### src/rtl/fetch_unit.sv
// fetch_unit: PC register, IF/ID pipeline register, RUN/HALT fetch FSM and saturating fetch counter
module fetch_unit #(
   parameter logic [31:0] RESET_PC  = 32'h0000_0000,
   parameter logic [31:0] NOP_INSTR = 32'h0000_0013
) (
   input  logic        clk,
   input  logic        rst,
   input  logic        stall,
   input  logic        branch_taken,
   input  logic [31:0] branch_target,
   input  logic [31:0] instr_in,
   output logic [31:0] pc_out,
   output logic [31:0] if_id_pc,
   output logic [31:0] if_id_instr,
   output logic        if_id_valid,
   output logic        halted,
   output logic [31:0] fetch_count
);
   typedef enum logic {RUN, HALT} state_t;
   state_t      state_q, state_d;
   logic [31:0] pc_q, pc_d, if_pc_q, if_pc_d, if_instr_q, if_instr_d, fetch_count_q, fetch_count_d;
   logic        if_valid_q, if_valid_d;
   always_comb begin
      state_d       = state_q;
      pc_d          = pc_q;
      if_pc_d       = if_pc_q;
      if_instr_d    = if_instr_q;
      if_valid_d    = if_valid_q;
      fetch_count_d = fetch_count_q;
      if (branch_taken) begin
         state_d    = RUN;
         pc_d       = branch_target;
         if_pc_d    = pc_q;
         if_instr_d = NOP_INSTR;
         if_valid_d = 1'b0;
      end else if (state_q == RUN && !stall) begin
         if_pc_d = pc_q;
         if (instr_in == 32'h0) begin
            state_d    = HALT;
            if_instr_d = NOP_INSTR;
            if_valid_d = 1'b0;
         end else begin
            pc_d          = pc_q + 32'd4;
            if_instr_d    = instr_in;
            if_valid_d    = 1'b1;
            fetch_count_d = (fetch_count_q == 32'hFFFF_FFFF) ? fetch_count_q : fetch_count_q + 32'd1;
         end
      end
   end
   always_ff @(posedge clk) begin
      if (rst) begin
         state_q       <= RUN;
         pc_q          <= RESET_PC;
         if_pc_q       <= RESET_PC;
         if_instr_q    <= NOP_INSTR;
         if_valid_q    <= 1'b0;
         fetch_count_q <= 32'h0;
      end else begin
         state_q       <= state_d;
         pc_q          <= pc_d;
         if_pc_q       <= if_pc_d;
         if_instr_q    <= if_instr_d;
         if_valid_q    <= if_valid_d;
         fetch_count_q <= fetch_count_d;
      end
   end
   assign pc_out      = pc_q;
   assign if_id_pc    = if_pc_q;
   assign if_id_instr = if_instr_q;
   assign if_id_valid = if_valid_q;
   assign halted      = (state_q == HALT);
   assign fetch_count = fetch_count_q;
endmodule

### config.mk
export PLATFORM = asap7
export DESIGN_NAME = fetch_unit
export DESIGN_NICKNAME = d
export VERILOG_FILES = /design/src/rtl/fetch_unit.sv
export SDC_FILE = /design/constraint.sdc
export NUM_CORES = 1
export LEC_CHECK = 0
export BUFFER_PORTS_ARGS = -buffer_cell BUFx2_ASAP7_75t_R
export CORE_MARGIN = 1
export CORE_UTILIZATION = 54
export CORNER = BC
export DETAILED_ROUTE_END_ITERATION = 10
export MAX_ROUTING_LAYER = M5
export PLACE_DENSITY = 0.82
export SLEW_MARGIN = 20
export SYNTH_ARGS = -nofsm -noshare
export SYNTH_HDL_FRONTEND = slang
export SYNTH_SLANG_ARGS = --single-unit
### constraint.sdc
# times in ps, capacitances in fF
create_clock -name clk -period 310 [get_ports clk]
set_input_delay 15.5 -clock clk [delete_from_list [all_inputs] [get_ports clk]]
set_output_delay 15.5 -clock clk [all_outputs]
set_load 3 [all_outputs]
-- Word-level counts from Yosys, hierarchy flattened
Cells that the tools add are included.
- reduce and logical (&&, ||, !) cells: 8
- equality and inequality tests: 2
- bitwise logic cells: 4
- muxes and demuxes: 7
- $add $sub $neg: 2
- operators with widths (cell ; count):
    $mux W32 ; 6
    $add A32 B1 Y32 const B ; 1
    $add A32 B3 Y32 const B ; 1
    $eq A32 B32 Y1 const B ; 1
    $logic_not A32 Y1 ; 1
    $not A1 Y1 ; 4
    $reduce_and A2 Y1 ; 2
    $reduce_and A4 Y1 ; 1
    $ne A2 B2 Y1 const B ; 1
    $reduce_bool A2 Y1 ; 1
    $reduce_or A2 Y1 ; 1
    $logic_and A1 B1 Y1 ; 1
    $logic_not A1 Y1 ; 1
    $mux W1 ; 1
- output and inout bits: 130
- word-level logic and storage cells: 29
- register bits: 130

-- Depth between registers and ports, before layout
Gate-level depths: netlist of the first run.
- depth after elaboration: 4
- mapped depth: 9
- mapped depth without buffers: 7

-- Worst setup path before layout of the first run
No wires, ideal clock.
- path kind: register -> register
- start: reg fetch_count_q[0], in the netlist fetch_count[0]
- end: reg fetch_count_q[20], in the netlist fetch_count[20]
- setup time: 14.9 ps
- path buffers: 1
- clock period less this slack: 253.4 ps
- required time: 295.1 ps
- path slack: 56.6 ps
- stages on the path, launching flop included: 9
- arrival time: 238.4 ps
- cells stage by stage: DFFHQNx1 -> OR4x2 -> OR5x1 -> BUFx6f -> OR3x2 -> NOR2x1 -> AND4x2 -> XNOR2x2 -> AND2x4
- longest elaborated chain between the ends: 3
- elaborated cells on any way between the ends: 4
- ends and longest elaborated chain (element ; RTL line ; text):
    start, declared ; 21 ; logic [31:0] pc_q, pc_d, if_pc_q, if_pc_d, if_instr_q, if_instr_d, fetch_count_q, fetch_count_d;
    start signal, assigned ; 64 ; fetch_count_q <= fetch_count_d;
    parallel branches: the longest is 3 deep, another holds $add A32 B1 Y32 ; -- ;
Several ways; the timed one is not identified.
A chain may end at the register's enable or synchronous reset.

-- Worst setup path after layout of the first run
- start: reg fetch_count_q[0], in the netlist fetch_count[0]
- end: reg fetch_count_q[9], in the netlist fetch_count[9]
Same word-level chain as after synthesis.

==> reports/qor.csv, run 1 <==
stage,metric,value,unit
synth,synth.top_cell.area_share,40.7,%
clock_network,cts_hold_buffers,122,
sta,tightest_slew,126,ps
drt,vias_per_cell,6.76,
finish,antenna_cells,0,
synth,ys_seq_area_share,40.7,%
setup_path,rr_worst_depth,7,
hold_path,min_to,if_id_instr[19]$_SDFFE_PP0P_,
clock_network,clock_path_buffers,2,
sta,setup_viol,0,
sta,slew_headroom,60.7,%
drt,vias,7841,
drt,wirelength,2210,um
power,power,1.65,mW
setup_path,critPathKind,register to register,
finish,ff_latch_area,37.9,um2
place,port_buffers,197,
global_routing,grt_overflow,0,
synth,async_flop_share,0,%
setup_path,crit_fanout,22,
die,rows,48,
finish,area_growth,30.9,%
synth,syn-cell-area,93.1,um2
power,p_sw,409,uW
clock_network,numCtsBuffers,17,
hold_path,holdCritPathClass,input pin to register,
power,seqPwrFrac,41.6,%
sta,clock_skew,3.45,ps
clock_network,cts_root_buffer,BUFx4,
hold_path,whs_path_depth,4,
sta,drv_slew,0,
setup_path,cp.arrival,330,ps
power,swShare,24.8,%
power,pwr_density_cell,13600,mW/mm2
synth,synth_ff_type,DFFHQNx1,
synth,yosysUniqueCellTypes,36,
synth,mappedNetlistNets,818,
synth,ys_top_cells_by_area,"DFFHQNx1 41%, OA211x2 8.3%, INVx1 6.4%",
die,core,169,um2
sta,final-hold-violation-count,0,
setup_path,r2r_end,fetch_count[9]$_SDFFE_PP0P_,
global_routing,grt_pass1_vias,7260,
flow_run,cap_violations,0,
synth,syn_inst,750,
hold_path,hp-start,instr_in[19],
drt,drt_iter0_markers,172,
finish,layout_common_cells,"321 x BUFx2, 135 x INVx1, 130 x DFFHQNx1",
sta,finalCritPeriodShare,89.8,%
die,start_util,55.0,%
setup_path,cp.required,362,ps
sta,rsz0062_at_grt,false,
die,io_pins,198,
power,pwr-share-comb,15.0,%
setup_path,worstSetupStartpoint,fetch_count[0]$_SDFFE_PP0P_,
synth,avgSynthCellArea,0.124,um2
clock_network,path_clk_slew,11,ps
clock_network,cts_tree,done,
drt,antenna_left,0,
power,p_leak,78.4,nW
drt,drc_errors,0,
global_routing,track_usage,15.3,%
finish,final_common_cell,BUFx2,
clock_network,htree_levels,4,
power,vdd_drop_max,6.16,mV
die,die-area,229,um2
setup_path,r2r_setup_slack,31,ps
clock_network,cts_resized,0,
clock_network,post-cts-setup-buffer-count,0,
global_routing,grt_max_degree,49,
setup_path,start_kind,register,
sta,fmax,3.59,GHz
finish,drive_gt1_share,49.8,%
drt,dr.pass1.iters,4,
place,gp_congestion,0.600,
finish,multi_input_area,45.5,um2
setup_path,worstSetupEndpointType,register,
finish,nets,1119,
synth,ys_ff_latch,130,
power,clock_power_share,43.4,%
place,place_hpwl,1540,um
synth,yosysTopAreaCell,DFFHQNx1,
clock_network,clk_latency,61,ps
drt,wire_per_inst,1.91,um
finish,nFillCells,848,
run_status,status,finished clean,
synth,yosysWarningCount,1,
setup_path,timing.rr.start,fetch_count[0]$_SDFFE_PP0P_,
sta,fin_tns_setup,0,ps
power,p_int,1.24,mW
sta,min_period,279,ps
clock_network,clock-sinks,130,
global_routing,grt_pass1_wl,3480,um
die,die_w,15.1,um
die,dieHeight,15.1,um
worst max-delay path by stage:
stage	to	cells after the start
floorplan	fetch_count[20]$_SDFFE_PP0P_	8
global placement	fetch_count[2]$_SDFFE_PP0P_	7
detailed placement	fetch_count[2]$_SDFFE_PP0P_	7
CTS	fetch_count[2]$_SDFFE_PP0P_	7
global route	fetch_count[2]$_SDFFE_PP0P_	7
finish	fetch_count[9]$_SDFFE_PP0P_	7
power groups by stage:
stage	logic, mW	registers [mW]	clock network [mW]
after CTS	0.247	0.688	0.720
final	0.248	0.688	0.717
after floorplan	0.155	0.700	0
after global routing	0.258	0.689	0.741
after global placement	0.210	0.706	0
after detailed placement	0.211	0.706	0
registers in the layout, summed over array words and instances (netlist names):
signal       count
if_id_pc        32
if_id_instr     32
halted           1
pc_out          32
if_id_valid      1
fetch_count     32
stage by stage:
stage	util (%)	cell area (um2)	setup slack, ps	hold WS [ps]	cells
after CTS	72.0	122	32.9	0.0502	1160
after floorplan	-	93.1	56.6	11.5	750
after global placement	63.5	108	32.6	31.7	1006
after global routing	72.0	122	24.2	0.134	1160
final	72.0	122	31.5	2.27	1160
after detailed placement	63.5	108	29.8	31.5	1006
worst max-delay path, cell delays in order, from the launching register on:
cell and delay [ps]:
DFFHQNx1 49, OR4x2 39, OR5x1 54, NOR3x1 14, AO211x2 48, OR3x1 25, XNOR2x2 23, AND2x2 14
synthesized netlist by cell type (2+ instances only):
cell and instances:
OAI21x1 12, NOR3x1 4, NAND2x1 56, OA21x2 14, OAI22x1 3, OR3x2 3
AO32x1 4, AND4x2 2, XNOR2x1 3, AND3x1 22, OR4x2 4, OR5x1 8
OR4x1 38, AO21x1 20, AOI21x1 8, BUFx6f 4, NOR2x1 18, XNOR2x2 26
OR3x1 61, OR2x2 14, OR2x4 3, INVx1 136, AND2x2 30, BUFx3 2
OA211x2 66, AND4x1 4, DFFHQNx1 130, BUFx2 42, AO22x1 6
kinds of logic (layout without fill, tap and decap cells):
kind of cell	Yosys count	after routing	share of synthesized area, %
AO/OA/AOI/OAI	136	136	16.6
flip-flops	130	130	40.7
AND/OR/NAND/NOR	271	271	27.2
XOR/XNOR	29	29	5.04
buffers and inverters	184	498	10.5
layout make-up:
cell class	count	area share (%)
sequential	130	31.1
timing repair buffer	330	20.0
clock inverter	6	0.359
multi-input combinational	436	37.3
inverter	136	4.89
tap	96	2.30
clock buffer	26	4.10
per-layer routing:
layer | up-vias | global-route usage (%) | routed length [um] | share of wire [%]
M3 | 555 | 23.7 | 1070 | 48
M2 | 4034 | 25.8 | 792 | 36
M4 | 142 | 3.48 | 226 | 10
M6 | 0 | - | 0 | 0
M1 | 3110 | - | - | -
M7 | - | - | 0 | 0
M5 | 0 | 4.53 | 122 | 5.5
Note: power is estimated with default switching activity, not from simulation.
==> run 2, diff against run 1 <==
- BUFFER_PORTS_ARGS: -buffer_cell BUFx2_ASAP7_75t_R -> -buffer_cell BUFx4_ASAP7_75t_R
==> run 2 against run 1 <==
  * Global-route usage up 0.31 points
  * Design area is 5.2% higher
  * Power rose by 8.7%
  * Largest cell class unchanged
  * Highest routed layer unchanged
  * Combinational power is 11% higher
  * Routed wire length grew 1.8%
  * Count of clock-buffer cells in the layout is 1 higher
  * Critical path depth rose by 1
  * Die area did not move
==> reports/qor.csv, run 2 (same netlist as run 1, synthesis figures left out) <==
stage,metric,value,unit
clock_network,cts_root_buffer,BUFx4,
clock_network,post-cts-setup-buffer-count,0,
drt,wirelength,2250,um
flow_run,cap_violations,0,
sta,setup_viol,0,
power,pwr-share-comb,15.3,%
die,core,169,um2
drt,dr.pass1.iters,4,
finish,nets,1113,
finish,ff_latch_area,37.9,um2
power,p_leak,85.9,nW
sta,timing.hold.ws,2.59,ps
place,gp_congestion,0.608,
setup_path,cp.required,363,ps
global_routing,grt_max_degree,59,
sta,setup_slack,36.4,ps
clock_network,cts_tree,done,
sta,fin_tns_setup,0,ps
power,p_sw,425,uW
finish,layout_common_cells,"198 x BUFx4, 135 x INVx1, 130 x DFFHQNx1",
drt,antenna_left,0,
power,vdd_drop_max,5.85,mV
clock_network,clock_path_buffers,2,
drt,wire_per_inst,1.95,um
global_routing,track_usage,15.6,%
place,postPlaceCellArea,113,um2
die,dieHeight,15.1,um
finish,design_area,128,um2
global_routing,grt_overflow,0,
die,io_pins,198,
drt,drc_errors,0,
clock_network,htree_levels,4,
finish,antenna_cells,0,
sta,fmax,3.65,GHz
sta,rsz0062_at_grt,false,
die,die_w,15.1,um
sta,slew_headroom,52.8,%
setup_path,worstSetupEndpointType,register,
sta,final-hold-violation-count,0,
run_status,status,finished clean,
global_routing,grt_pass1_vias,7395,
finish,finish.utilization,75.7,%
clock_network,clock-sinks,130,
die,rows,48,
die,die-area,229,um2
clock_network,cts_resized,0,
place,port_buffers,197,
sta,clock_skew,4.60,ps
sta,finalCritPeriodShare,88.3,%
sta,drv_slew,0,
drt,vias_per_cell,6.77,
finish,area_growth,37.7,%
sta,min_period,274,ps
hold_path,holdCritPathClass,input pin to register,
sta,tightest_slew,151,ps
drt,vias,7807,
power,clock_power_share,46.4,%
drt,drt_iter0_markers,166,
setup_path,critPathKind,register to register,
power,p_int,1.37,mW
setup_path,cp.arrival,326,ps
place,dp_slack,41.2,ps
finish,final_common_cell,BUFx4,
finish,drive_gt1_share,49.5,%
finish,multi_input_area,45.5,um2
die,start_util,55.0,%
clock_network,numCtsBuffers,17,
power,swShare,23.7,%
clock_network,path_clk_slew,12,ps
power,pwr_density_cell,14000,mW/mm2
power,seqPwrFrac,38.3,%
global_routing,grt_pass1_wl,3540,um
setup_path,crit_fanout,7,
setup_path,start_kind,register,
place,place_hpwl,1580,um
clock_network,clk_latency,62,ps
finish,nFillCells,824,
-- run 2: cell count changes in the layout (fill, tap and decap cells not counted), moves of 2 or more --
cell    before  now
BUFx4        1  198
BUFx2      321  114
BUFx3        9   12
INVx3        6    1
INVx5        0    3
BUFx24       1    3
-- run 2: power by group through the flow --
stage / clock (mW) / combinational (mW) / sequential (mW)
after floorplan: 0 / 0.155 / 0.700
after global placement: 0 / 0.240 / 0.706
after detailed placement: 0 / 0.241 / 0.706
after CTS: 0.839 / 0.274 / 0.688
after global routing: 0.861 / 0.286 / 0.689
final: 0.835 / 0.275 / 0.688
-- run 2: worst max-delay path: stages (launching register included) --
cell	delay, ps
DFFHQNx1	48
OR4x1	42
OR4x1	46
OR3x1	33
OR3x1	29
OR3x1	22
AO21x1	16
AOI21x1	9
BUFx2	15
-- run 2: path summary, 6_finish.rpt --
| check | from | end | slack, ps | cells after the start |
|---|---|---|---|---|
| min | branch_target[20] | pc_out[20]$_SDFFE_PP0P_ | 3 | 4 |
| max reg2reg | pc_out[2]$_SDFFE_PP0P_ | pc_out[29]$_SDFFE_PP0P_ | 36 | 8 |
| max | pc_out[2]$_SDFFE_PP0P_ | pc_out[29]$_SDFFE_PP0P_ | 36 | 8 |
| min reg2reg | fetch_count[2]$_SDFFE_PP0P_ | fetch_count[3]$_SDFFE_PP0P_ | 46 | 2 |
-- run 2: what timing repair did --
item / in CTS / in global routing
endpoints found under the hold margin: 67 / 1
setup endpoints to repair: 0 / 0
hold buffers: 113 / 1
-- run 2: final cells by class --
cell class | instances | area share [%]
tap | 96 | 2.18
clock buffer | 27 | 4.65
clock inverter | 5 | 0.387
multi-input combinational | 436 | 35.5
inverter | 136 | 4.65
timing repair buffer | 324 | 23.1
sequential | 130 | 29.6
-- run 2: routing by layer --
| layer | global-route usage, % | routed length (um) | share of wire, % | up-vias |
|---|---|---|---|---|
| M7 | - | 0 | 0 | - |
| M6 | - | 0 | 0 | 0 |
| M5 | 5.10 | 137 | 6.1 | 0 |
| M4 | 3.93 | 249 | 11 | 136 |
| M3 | 24.4 | 1080 | 48 | 552 |
| M2 | 25.3 | 788 | 35 | 4020 |
| M1 | - | - | - | 3099 |
-- run 2: per-stage QoR --
step | power, mW | cells
3_3_place_gp | 0.946 | 1008
6_report | 1.80 | 1154
2_1_floorplan | 0.855 | 750
4_1_cts | 1.80 | 1153
3_5_place_dp | 0.947 | 1008
5_1_grt | 1.84 | 1154
==> run 3, diff against run 2 <==
- clock period: 310 -> 260 ps (I/O delays scaled with it)
==> run 3 against run 2 <==
  * Critical path depth shrank 1
  * Combinational power up 28%
  * Worst setup slack got worse by 27 ps
  * Global-route usage increased by 0.40 points
  * Fmax is 9.4% higher
  * Sequential power is 18% higher
  * Largest cell class unchanged
  * Critical endpoint is now fetch_count[29]$_SDFFE_PP0P_
  * Register-to-register slack lost 27 ps
  * Clock skew fell by 0.17 ps
==> reports/qor.csv, run 3 (same netlist as run 1, synthesis figures left out) <==
stage,metric,value,unit
run_status,status,finished clean,
die,io_pins,198,
die,rows,48,
finish,final_common_cell,BUFx4,
clock_network,htree_levels,4,
sta,fmax,4.00,GHz
die,die_w,15.1,um
hold_path,holdCritPathClass,input pin to register,
finish,area_growth,40.4,%
setup_path,worstSetupEndpointType,register,
power,vdd_drop_max,5.48,mV
global_routing,track_usage,16.0,%
drt,wirelength,2320,um
place,gp_congestion,0.615,
power,power,2.05,mW
finish,antenna_cells,0,
setup_path,start_kind,register,
finish,drive_gt1_share,51.2,%
die,dieHeight,15.1,um
sta,fin_tns_setup,0,ps
clock_network,numCtsBuffers,17,
global_routing,grt_overflow,0,
die,core,169,um2
sta,slew_headroom,77.3,%
setup_path,critPathKind,register to register,
sta,min_period,250,ps
sta,setup_viol,0,
clock_network,clock-sinks,130,
drt,drc_errors,0,
sta,final-hold-violation-count,0,
drt,wire_per_inst,1.95,um
power,p_leak,89.2,nW
clock_network,post-cts-setup-buffer-count,0,
die,start_util,55.0,%
clock_network,cts_tree,done,
sta,tightest_slew,72.5,ps
drt,vias,8017,
global_routing,grt_pass1_wl,3650,um
global_routing,grt_max_degree,50,
sta,clock_skew,4.42,ps
sta,rsz0062_at_grt,false,
die,die-area,229,um2
flow_run,cap_violations,0,
finish,layout_common_cells,"198 x BUFx4, 135 x INVx1, 130 x DFFHQNx1",
drt,antenna_left,0,
sta,finalCritPeriodShare,96.2,%
global_routing,grt_pass1_vias,7633,
setup_path,cp.arrival,302,ps
clock_network,clk_latency,63,ps
drt,drt_iter0_markers,217,
drt,vias_per_cell,6.73,
clock_network,clock_path_buffers,2,
setup_path,crit_fanout,7,
drt,dr.pass1.iters,3,
sta,drv_slew,0,
place,port_buffers,197,
setup_path,cp.required,312,ps
finish,nets,1150,
finish,design_area,131,um2
power,pwr_density_cell,15700,mW/mm2
clock_network,path_clk_slew,12,ps
place,place_hpwl,1620,um
clock_network,cts_root_buffer,BUFx4,
place,postPlaceCellArea,116,um2
## run 3: power by group
| group | switching, mW | total, mW | internal [mW] |
|---|---|---|---|
| clock | 0.336 | 0.887 | 0.551 |
| sequential | 0.0190 | 0.812 | 0.793 |
| combinational | 0.156 | 0.352 | 0.195 |
| total | 0.511 | 2.05 | 1.54 |
## run 3: metal layers
metal	global-route usage, %	up-vias	routed length [um]
M5	5.10	0	132
M2	26.1	4159	803
M4	3.52	141	251
M1	-	3174	-
M3	25.3	543	1130
M7	-	-	0
M6	-	0	0
## run 3: worst max-delay path, cell delays in order, from the launching register on
cell	delay, ps
DFFHQNx1	38
OR4x2	36
OR5x1	42
BUFx3	21
OR4x1	31
OR5x1	35
XNOR2x2	21
AND2x2	14
## run 3: repair_timing
item	4_1_cts	5_1_grt
gates resized for setup	0	0
hold buffers	123	0
hold endpoints to repair	68	0
setup endpoints to repair	0	0
## run 3: area by class of cell
class                   instances  area, um2
flip-flops and latches        130       37.9
repair buffers                361       33.0
clock inverters                 9      0.758
clock buffers                  23       4.90
fillers                       788       38.6
multi-input cells             436       45.5
inverters                     136       5.96
well taps                      96       2.80
## run 3: stage by stage
stage / utilization (%) / hold WS (ps) / cells / setup WS (ps)
after floorplan: - / 9.01 / 750 / 6.64
after global placement: 68.6 / 33.4 / 1036 / 10.5
after detailed placement: 68.6 / 33.9 / 1036 / 8.43
after CTS: 77.2 / 0.415 / 1191 / 11.2
after global routing: 77.2 / 0.208 / 1191 / 5.44
final: 77.2 / 1.20 / 1191 / 9.78
## run 3: path summary, 6_finish.rpt
check                               startpoint                            to  slack, ps  cells past startpoint
hold / removal                    branch_taken        pc_out[6]$_SDFFE_PP0P_          1                      3
setup / recovery   fetch_count[2]$_SDFFE_PP0P_  fetch_count[29]$_SDFFE_PP0P_         10                      7
hold reg to reg   fetch_count[24]$_SDFFE_PP0P_  fetch_count[24]$_SDFFE_PP0P_         49                      2
setup reg to reg   fetch_count[2]$_SDFFE_PP0P_  fetch_count[29]$_SDFFE_PP0P_         10                      7
